===== config.mk =====
export PLATFORM = ihp-sg13g2
export DESIGN_NAME = hdlc_rx_deframer
export DESIGN_NICKNAME = d
export VERILOG_FILES = /design/src/rtl/hdlc_rx_pkg.sv /design/src/rtl/hdlc_flag_tracker.sv /design/src/rtl/hdlc_rx_deframer.sv
export SDC_FILE = /design/constraint.sdc
export NUM_CORES = 1
export LEC_CHECK = 0
export ABC_AREA = 1
export ABC_CLOCK_PERIOD_IN_PS = 1900
export BUFFER_PORTS_ARGS = -buffer_cell sg13g2_buf_2
export CORE_UTILIZATION = 49
export DETAILED_ROUTE_END_ITERATION = 16
export HOLD_SLACK_MARGIN = 0.05
export MAX_ROUTING_LAYER = Metal4
export PLACE_DENSITY = 0.67
export SYNTH_ARGS = -nofsm -noshare
export SYNTH_HDL_FRONTEND = slang
export SYNTH_SLANG_ARGS = --single-unit

===== constraint.sdc =====
create_clock -name clk -period 1.9 [get_ports clk]
set_clock_uncertainty 0.2 [all_clocks]
set_input_delay 0.57 -clock clk [delete_from_list [all_inputs] [get_ports clk]]
set_output_delay 0.57 -clock clk [all_outputs]
set_load 0.01 [all_outputs]

===== src/rtl/hdlc_rx_pkg.sv =====
// rtl/hdlc_rx_pkg.sv - shared types and constants for the HDLC receive deframer
// Purpose: state and line-event enumerations plus the flag/stuffing run lengths
//          used by hdlc_flag_tracker and hdlc_rx_deframer.
// Ports:   none (package).
package hdlc_rx_pkg;

  localparam logic [7:0] FLAG_BYTE = 8'h7E;
  localparam int ONES_W    = 3;   // ones run counter, saturates at 7
  localparam int STUFF_RUN = 5;   // a 0 after five 1s is a stuffed bit
  localparam int FLAG_RUN  = 6;   // a 0 after six 1s closes a flag
  localparam int DLY_LEN   = 6;   // bits held back until they cannot be part of a flag

  typedef enum logic [1:0] {
    HUNT,
    SYNC,
    DATA
  } hdlc_state_e;

  typedef enum logic [2:0] {
    EV_NONE,
    EV_STUFF,
    EV_SIXTH,
    EV_FLAG,
    EV_ABORT
  } hdlc_ev_e;

endpackage


===== src/rtl/hdlc_flag_tracker.sv =====
// rtl/hdlc_flag_tracker.sv - consecutive-ones counter and line event decode
// Purpose: counts the current run of 1s on the line and classifies each valid
//          bit as plain data, stuffed zero, sixth one, flag or abort.
// Ports:   clk_i, rst_i (sync, active-high), bit_i/vld_i line bit and strobe,
//          ev_o event for the current bit (EV_NONE when vld_i is low).
module hdlc_flag_tracker
  import hdlc_rx_pkg::*;
(
  input  logic     clk_i,
  input  logic     rst_i,
  input  logic     bit_i,
  input  logic     vld_i,
  output hdlc_ev_e ev_o
);

  logic [ONES_W-1:0] ones_q, ones_d;

  // Events are decoded from the run length before this bit is counted.
  always_comb begin
    ev_o = EV_NONE;
    if (vld_i) begin
      if (!bit_i) begin
        if (ones_q == ONES_W'(FLAG_RUN))       ev_o = EV_FLAG;
        else if (ones_q == ONES_W'(STUFF_RUN)) ev_o = EV_STUFF;
      end else begin
        if (ones_q == ONES_W'(FLAG_RUN))       ev_o = EV_ABORT;
        else if (ones_q == ONES_W'(STUFF_RUN)) ev_o = EV_SIXTH;
      end
    end
  end

  always_comb begin
    ones_d = '0;
    if (bit_i) ones_d = (ones_q == '1) ? ones_q : ones_q + 1'b1;
  end

  // Starts saturated so that a line coming out of reset must show a 0
  // before six 1s can be read as a flag.
  always_ff @(posedge clk_i) begin
    if (rst_i)      ones_q <= '1;
    else if (vld_i) ones_q <= ones_d;
  end

endmodule


===== src/rtl/hdlc_rx_deframer.sv =====
// rtl/hdlc_rx_deframer.sv - HDLC receive deframer: flag hunt, destuffing, byte assembly
// Purpose: hunts for flags on a zero-stuffed serial line, strips stuffed zeros,
//          assembles bytes LSB-first and delimits frames with sof/eof; reports
//          aborts and malformed or over-length frames.
// Ports:   clk, rst (sync, active-high); bit_in/bit_vld serial input;
//          byte_out/byte_vld/sof/eof byte stream; abort, frame_err pulses;
//          in_frame level. With HDLC_RX_STATS_EN defined: good_frames,
//          abort_cnt, err_cnt saturating statistics counters.
// Macro:   HDLC_RX_STATS_EN enables the statistics counters and their ports.
module hdlc_rx_deframer
  import hdlc_rx_pkg::*;
#(
  parameter int MAX_BYTES = 256,
  parameter int CNT_W     = 16
) (
  input  logic             clk,
  input  logic             rst,
  input  logic             bit_in,
  input  logic             bit_vld,
  output logic [7:0]       byte_out,
  output logic             byte_vld,
  output logic             sof,
  output logic             eof,
  output logic             abort,
  output logic             frame_err,
  output logic             in_frame
`ifdef HDLC_RX_STATS_EN
  ,
  output logic [CNT_W-1:0] good_frames,
  output logic [CNT_W-1:0] abort_cnt,
  output logic [CNT_W-1:0] err_cnt
`endif
);

  localparam int BCNT_W    = $clog2(MAX_BYTES + 2);
  localparam int DLY_CNT_W = $clog2(DLY_LEN + 1);

  hdlc_ev_e ev;

  hdlc_flag_tracker u_tracker (
    .clk_i (clk),
    .rst_i (rst),
    .bit_i (bit_in),
    .vld_i (bit_vld),
    .ev_o  (ev)
  );

  hdlc_state_e          state_q, state_d;
  logic [DLY_LEN-1:0]   dly_q, dly_d;
  logic [DLY_CNT_W-1:0] dly_cnt_q, dly_cnt_d;
  logic [7:0]           asm_q, asm_d;
  logic [2:0]           asm_cnt_q, asm_cnt_d;
  logic [7:0]           pend_q, pend_d;
  logic                 pend_vld_q, pend_vld_d;
  logic [BCNT_W-1:0]    byte_cnt_q, byte_cnt_d;
  logic [7:0]           byte_out_q, byte_out_d;
  logic                 byte_vld_q, byte_vld_d;
  logic                 sof_q, sof_d;
  logic                 eof_q, eof_d;
  logic                 abort_q, abort_d;
  logic                 ferr_q, ferr_d;
  logic                 in_frame_q, in_frame_d;

  logic                 commit_vld;
  logic                 commit_bit;
  logic                 drop_all;

  always_comb begin
    state_d    = state_q;
    dly_d      = dly_q;
    dly_cnt_d  = dly_cnt_q;
    asm_d      = asm_q;
    asm_cnt_d  = asm_cnt_q;
    pend_d     = pend_q;
    pend_vld_d = pend_vld_q;
    byte_cnt_d = byte_cnt_q;
    byte_out_d = byte_out_q;
    byte_vld_d = 1'b0;
    sof_d      = 1'b0;
    eof_d      = 1'b0;
    abort_d    = 1'b0;
    ferr_d     = 1'b0;
    commit_vld = 1'b0;
    commit_bit = 1'b0;
    drop_all   = 1'b0;

    if (bit_vld) begin
      case (state_q)
        HUNT: begin
          if (ev == EV_FLAG) begin
            state_d  = SYNC;
            drop_all = 1'b1;
          end
        end
        default: begin
          case (ev)
            EV_FLAG: begin
              // A clean close needs byte alignment and at least one byte waiting.
              if (state_q == DATA) begin
                if (asm_cnt_q == 3'd0 && pend_vld_q) begin
                  byte_out_d = pend_q;
                  byte_vld_d = 1'b1;
                  eof_d      = 1'b1;
                  sof_d      = (byte_cnt_q == BCNT_W'(1));
                end else begin
                  ferr_d = 1'b1;
                end
              end
              state_d  = SYNC;
              drop_all = 1'b1;
            end
            EV_ABORT: begin
              abort_d  = (state_q == DATA);
              state_d  = HUNT;
              drop_all = 1'b1;
            end
            EV_SIXTH: begin
              // The held-back 0 and five 1s belong to a flag or abort.
              dly_cnt_d = '0;
              dly_d     = '0;
            end
            EV_NONE: begin
              dly_d = {dly_q[DLY_LEN-2:0], bit_in};
              if (dly_cnt_q == DLY_CNT_W'(DLY_LEN)) begin
                commit_vld = 1'b1;
                commit_bit = dly_q[DLY_LEN-1];
              end else begin
                dly_cnt_d = dly_cnt_q + 1'b1;
              end
            end
            default: begin
              // stuffed zero: dropped
            end
          endcase
        end
      endcase
    end

    if (commit_vld) begin
      state_d          = DATA;
      asm_d[asm_cnt_q] = commit_bit;
      if (asm_cnt_q == 3'd7) begin
        asm_cnt_d = 3'd0;
        if (byte_cnt_q == BCNT_W'(MAX_BYTES)) begin
          // This byte would be number MAX_BYTES+1.
          ferr_d   = 1'b1;
          state_d  = HUNT;
          drop_all = 1'b1;
        end else begin
          // Pend only leaves once the next byte proves it is not the last one.
          if (pend_vld_q) begin
            byte_out_d = pend_q;
            byte_vld_d = 1'b1;
            sof_d      = (byte_cnt_q == BCNT_W'(1));
          end
          pend_d     = asm_d;
          pend_vld_d = 1'b1;
          byte_cnt_d = byte_cnt_q + 1'b1;
        end
      end else begin
        asm_cnt_d = asm_cnt_q + 1'b1;
      end
    end

    if (drop_all) begin
      dly_d      = '0;
      dly_cnt_d  = '0;
      asm_d      = '0;
      asm_cnt_d  = '0;
      pend_d     = '0;
      pend_vld_d = 1'b0;
      byte_cnt_d = '0;
    end

    in_frame_d = (state_d == DATA);
  end

  always_ff @(posedge clk) begin
    if (rst) begin
      state_q    <= HUNT;
      dly_q      <= '0;
      dly_cnt_q  <= '0;
      asm_q      <= '0;
      asm_cnt_q  <= '0;
      pend_q     <= '0;
      pend_vld_q <= 1'b0;
      byte_cnt_q <= '0;
      byte_out_q <= '0;
      byte_vld_q <= 1'b0;
      sof_q      <= 1'b0;
      eof_q      <= 1'b0;
      abort_q    <= 1'b0;
      ferr_q     <= 1'b0;
      in_frame_q <= 1'b0;
    end else begin
      state_q    <= state_d;
      dly_q      <= dly_d;
      dly_cnt_q  <= dly_cnt_d;
      asm_q      <= asm_d;
      asm_cnt_q  <= asm_cnt_d;
      pend_q     <= pend_d;
      pend_vld_q <= pend_vld_d;
      byte_cnt_q <= byte_cnt_d;
      byte_out_q <= byte_out_d;
      byte_vld_q <= byte_vld_d;
      sof_q      <= sof_d;
      eof_q      <= eof_d;
      abort_q    <= abort_d;
      ferr_q     <= ferr_d;
      in_frame_q <= in_frame_d;
    end
  end

  assign byte_out  = byte_out_q;
  assign byte_vld  = byte_vld_q;
  assign sof       = sof_q;
  assign eof       = eof_q;
  assign abort     = abort_q;
  assign frame_err = ferr_q;
  assign in_frame  = in_frame_q;

`ifdef HDLC_RX_STATS_EN
  logic [CNT_W-1:0] good_q, good_d;
  logic [CNT_W-1:0] abrt_q, abrt_d;
  logic [CNT_W-1:0] errc_q, errc_d;

  always_comb begin
    good_d = good_q;
    abrt_d = abrt_q;
    errc_d = errc_q;
    if (byte_vld_d && eof_d && good_q != '1) good_d = good_q + 1'b1;
    if (abort_d && abrt_q != '1)             abrt_d = abrt_q + 1'b1;
    if (ferr_d && errc_q != '1)              errc_d = errc_q + 1'b1;
  end

  always_ff @(posedge clk) begin
    if (rst) begin
      good_q <= '0;
      abrt_q <= '0;
      errc_q <= '0;
    end else begin
      good_q <= good_d;
      abrt_q <= abrt_d;
      errc_q <= errc_d;
    end
  end

  assign good_frames = good_q;
  assign abort_cnt   = abrt_q;
  assign err_cnt     = errc_q;
`endif

endmodule


== Word-level counts from Yosys, hierarchy flattened ==
Index checks and enable logic that the tools add are counted.

* Output and inout bits: 14
* Logic and storage cells: 125
* Input bits: 4
* Register bits: 57

* Add/subtract/negate cells: 4
* Multiplexer cells: 72
* Bitwise gates (word level): 4
* Reductions and logical operators: 13
* Eq/ne operators: 14
* $lt $le $gt $ge: 2

{| class="wikitable"
|+ Operators by type and width
! operator !! count
|-
| 2-to-1 mux 8 bit || 9
|-
| 2-to-1 mux 1 bit || 43
|-
| 2-to-1 mux 3 bit || 8
|-
| equality test 3 bit (second input constant) || 6
|-
| 2-to-1 mux 2 bit || 7
|-
| one-hot mux 6 bit (2 select lines) || 1
|-
| adder 3 x 1 -> 3 bit (second input constant) || 3
|-
| adder 9 x 1 -> 9 bit (second input constant) || 1
|-
| equality test 9 x 1 -> 1 bit (second input constant) || 1
|-
| equality test 9 bit (second input constant) || 1
|-
| bitwise mux 8 bit || 1
|-
| equality test 3 x 2 -> 1 bit (second input constant) || 2
|-
| zero test 3 bit || 2
|-
| one-hot mux 3 bit (2 select lines) || 1
|-
| AND reduction 3 bit || 2
|-
| equality test 2 bit (second input constant) || 2
|-
| less-than comparator 3 x 4 -> 1 bit (second input constant) || 1
|-
| != test 2 bit (second input constant) || 2
|-
| NOT 1 bit || 4
|-
| one-hot mux 2 bit (2 select lines) || 1
|-
| AND reduction 4 bit || 1
|-
| OR reduction 2 bit || 2
|-
| OR reduction 4 bit || 1
|-
| demux 1 bit (select 3 bit) || 1
|-
| 5 further kinds || 6
|}

== Depth between registers and ports, before layout ==
* Word-level depth: 14
* Mapped depth: 11
* Depth with buffers taken out: 11

== Hierarchy ==
Synthesis repeated with hierarchy kept, for this count alone.

* Cell total of the unflattened synthesis: 342
* Area total of the unflattened synthesis: 5183.5 um2

{| class="wikitable"
|+ Modules (own cells, without submodules)
! module !! times used !! sequential area each (um2) !! cells each !! area an instance (um2)
|-
| hdlc_rx_deframer || 1 || 2596.4 || 308 || 4758.9
|-
| hdlc_flag_tracker || 1 || 147.0 || 34 || 424.6
|}

== Worst setup path before layout ==
No wires, ideal clock.

* Kind: input to register
* Start: input bit_vld
* End: register byte_out_q[0], in the netlist byte_out[0]
* Cell stages on the path: 9
* Buffers on the path: 1
* Required time: 1.579 ns
* Arrival: 1.412 ns
* Path slack: 0.168 ns
* Library setup time: 0.121 ns
* Cells stage by stage: nand2_1 nor3_1 inv_1 nor2_1 nand4_1 buf_1 nand3_1 nand2_1 nor2b_1

* Cells in the longest elaborated chain, start to end: 9
* Elaborated cells between the ends (all ways): 13
* Classes of those cells: eq/ne (1); mux (11); reduce/logical (1)

{| class="wikitable"
|+ Ends and longest elaborated chain
! what !! RTL line !! text
|-
| start, declared || hdlc_rx_deframer.sv:19 || <nowiki>input logic bit_vld,</nowiki>
|-
| 2-to-1 mux 3 bit || hdlc_flag_tracker.sv:21 || <nowiki>if (vld_i) begin</nowiki>
|-
| equality test 3 x 2 -> 1 bit || hdlc_rx_deframer.sv:96 || <nowiki>case (ev)</nowiki>
|-
| 2-to-1 mux 8 bit || hdlc_rx_deframer.sv:96 ||
|-
| 2-to-1 mux 8 bit || hdlc_rx_deframer.sv:88 || <nowiki>case (state_q)</nowiki>
|-
| 2-to-1 mux 8 bit || hdlc_rx_deframer.sv:87 || <nowiki>if (bit_vld) begin</nowiki>
|-
| 2-to-1 mux 8 bit || hdlc_rx_deframer.sv:151 || <nowiki>if (pend_vld_q) begin</nowiki>
|-
| 2-to-1 mux 8 bit || hdlc_rx_deframer.sv:144 || <nowiki>if (byte_cnt_q == BCNT_W'(MAX_BYTES)) begin</nowiki>
|-
| 2-to-1 mux 8 bit || hdlc_rx_deframer.sv:142 || <nowiki>if (asm_cnt_q == 3'd7) begin</nowiki>
|-
| 2-to-1 mux 8 bit * || hdlc_rx_deframer.sv:139 || <nowiki>if (commit_vld) begin</nowiki>
|-
| end signal, assigned || hdlc_rx_deframer.sv:204 || <nowiki>byte_out_q <= byte_out_d;</nowiki>
|-
| end, declared || hdlc_rx_deframer.sv:56 || <nowiki>logic [7:0] byte_out_q, byte_out_d;</nowiki>
|}

Mark *: on every way between the ends. The rest lies on a longest branch, timed or not.
A chain may end at the register's enable or synchronous reset.

== Worst setup path after layout ==
* Start: input bit_vld
* End: register asm_q[0]

* Cells in the longest elaborated chain, start to end: 10
* Elaborated cells between the ends (all ways): 20
* Classes of those cells: eq/ne (2); mux (15); reduce/logical (3)

{| class="wikitable"
|+ Ends and longest elaborated chain
! what !! RTL line !! text
|-
| 2-to-1 mux 3 bit || hdlc_flag_tracker.sv:21 ||
|-
| equality test 3 x 2 -> 1 bit or equality test 3 bit (tied branches) || hdlc_rx_deframer.sv:90, hdlc_rx_deframer.sv:96 ||
|-
| OR reduction 2 bit (no line) || n/a ||
|-
| 2-to-1 mux 1 bit || hdlc_rx_deframer.sv:96 ||
|-
| 2-to-1 mux 1 bit || hdlc_rx_deframer.sv:88 ||
|-
| 2-to-1 mux 1 bit || hdlc_rx_deframer.sv:87 ||
|-
| 2-to-1 mux 1 bit || hdlc_rx_deframer.sv:144 ||
|-
| 2-to-1 mux 1 bit || hdlc_rx_deframer.sv:142 ||
|-
| 2-to-1 mux 1 bit || hdlc_rx_deframer.sv:139 ||
|-
| OR reduction 2 bit (no line) || n/a ||
|-
| end signal, assigned || hdlc_rx_deframer.sv:199 || <nowiki>asm_q <= asm_d;</nowiki>
|-
| end, declared || hdlc_rx_deframer.sv:51 || <nowiki>logic [7:0] asm_q, asm_d;</nowiki>
|}

Several ways; a longest one is shown, not always the timed one.

==> impl_metrics.ini <==
[worst_setup_path]
cp.arrival_ns = 1.58
cp_common_cell = buf_1
crit_slowest_cell = buf_1
crit_chain = buf_2, nand2_1, inv_1, nand2_2, nand3_1, nor2_1, buf_1, buf_1, a21o_1, a21oi_1
r2r_start = byte_cnt_q[5]$_SDFFE_PP0P_
cp.required_ns = 1.82
cp-startpoint = bit_vld
criticalPathCategory = in -> reg
crit_buf_inv = 4
startpoint_type = input pin
cpPeakStageDelay_ns = 0.20
crit_family = buffers and inverters
crit_fanout = 8
end_kind = register

[global_route]
overflow = 0
grt_pass1_wl_um = 13100
grt_max_degree = 9
grt_pass1_vias = 2422
antenna_found_initial = 0
grt_use_total = 0.0809

[timing]
setup_viol = 0
drv_fanout = 0
tns_ns = 0
tightest_slew_ns = 0.297
hold_viol_final = 0
fmax_mhz = 604
grt_setup_unrepaired = no
fin_crit_ns = 1.66
fin_crit_sh = 0.872
slew_headroom = 0.882
slew_viol_final = 0
fin_ws_ns = 0.243

[finish]
final_area_um2 = 6050
layout-drive-gt1-share = 0.100
finalNetCount = 465
syn_to_final_growth_pct = 17.3
final_common_cell = nor2_1
fillers = 570
final_cell_mix = nor2_1, dfrbpq_1, tiehi
final_cells = 459
n_antenna_cell = 0

[synthesis]
yosys_warnings = 1
synth_comb_area_leader = simple AND/OR/NAND/NOR gates
synth_compound_area_frac = 0.0890
yosys.area_share.xor_xnor = 0.0113
yosys.area_share.simple = 0.289
synth_seq_area_share = 0.532
syn_area_um2 = 5160
ys_types = 24
ys_seq_elements = 56
synth_top_area_frac = 0.532
syn_inst = 355
synth.area.mux_share = 0
netlist.top_cell.by_area = dfrbpq_1
avgSynthCellArea_um2 = 14.5
synthTopCellsByArea = dfrbpq_1, nor2_1, nand2_1

[cts]
root_buffer = buf_4
h-tree-depth = 3
cts_buffers = 9
clockBufferDepth = 2
clock-sinks = 56
clk_latency_ns = 0.24
hold_buffers = 0
cts_setup_buffers = 0
post_cts_resize_count = 0
clk_pin_slew_ns = 0.05
cts_tree = built

[routing]
avgRoutedWirePerCell_um = 16.8
drt-vias-per-instance = 5.14
first_pass_iters = 4
drtAntennaViolNets = 0
drt-total-wl_um = 7690
vias = 2358
drtIter0Drc = 159
route.detailed.drc = 0

[min_path]
worstHoldStart = byte_cnt_q[3]$_SDFFE_PP0P_
hp-class = reg -> reg

[run]
max_cap_viol_count = 0

[power_and_ir_drop]
vdd_drop_max_mv = 2.72
power_density_nw_per_um2 = 347
p_leak_uw = 0.265
finalPower_uw = 2100

[floorplanning]
die_x_um = 138
boundaryPins = 18
num_tap_cells = 0
initial_core_util = 0.514
die_area_um2 = 18900
row_count = 26
core_um2 = 10000
fp.dieH_um = 138

[placed_design]
place_area_um2 = 5920
dp_hpwl_um = 6030
portBuffers = 17
placed_cells = 450
place.gp.congestion = 0.562
dp_slack_ns = -0.0141

[outcome]
status = finished clean
[synthesized netlist by cell type, drive strengths merged]
cell,instances
a21o,1
a21oi,19
a22oi,1
buf,10
dfrbpq,56
inv,52
nand2,44
nand2b,11
nand3,16
nand4,4
nor2,69
nor2b,14
nor3,21
nor4,3
o21ai,29
tiehi,1
xnor2,2
xor2,2
[cell type report]
| cell class | count | area, um2 | area share |
|---|---|---|---|
| Clock buffer | 9 | 131 | 0.0216 |
| Inverter | 52 | 290 | 0.0480 |
| Multi-Input combinational cell | 236 | 2010 | 0.332 |
| Sequential cell | 56 | 2740 | 0.453 |
| Tie cell | 56 | 406 | 0.0671 |
| Timing Repair Buffer | 50 | 474 | 0.0782 |
[cell families after synthesis]
group | after synthesis
other cells | 1
simple gates | 182
xor+xnor | 4
buf+inv | 62
compound gates | 50
flops | 56
[through the flow]
stage	hold WS, ns	util
4_1_cts	0.107	0.602
6_report	0.107	0.602
3_3_place_gp	0.0890	0.589
2_1_floorplan	0.0756	-
3_5_place_dp	0.0905	0.589
5_1_grt	0.119	0.602
[registers in the layout, summed over array words and instances (netlist names), 2 cells and up]
signal,flops
byte_out,8
byte_cnt_q,9
pend_q,8
dly_cnt_q,3
u_tracker.ones_q,3
state_q,2
asm_q,7
asm_cnt_q,3
dly_q,6
[power by group]
part           internal (uW)  switching, uW
Sequential              1590           4.94
Combinational           24.1           51.0
Clock                    175            252
Total                   1790            308
[worst reg2reg max path: stages (launching register included)]
cell,delay (ns)
dfrbpq_1,0.20
nor4_1,0.28
nand4_1,0.26
nand3_1,0.11
buf_4,0.13
nand2_2,0.10
nand2b_1,0.06
nor2b_1,0.10
[per-layer routing]
layer | vias to the layer above | wire length (um) | track usage
Metal5 | - | 0 | -
Metal4 | 0 | 181 | 0.000488
Metal3 | 38 | 3600 | 0.0970
Metal2 | 999 | 3910 | 0.140
Metal1 | 1321 | - | -
[worst paths after layout]
kind	endpoint	slack, ns	cells after the start
hold reg to reg	byte_cnt_q[3]$_SDFFE_PP0P_	0.11	2
hold / removal	byte_cnt_q[3]$_SDFFE_PP0P_	0.11	2
setup / recovery	asm_q[0]$_SDFFE_PP0P_	0.24	10
setup reg to reg	byte_out[5]$_SDFF_PP0_	0.33	7
Note: power is estimated with default switching activity, not from simulation.
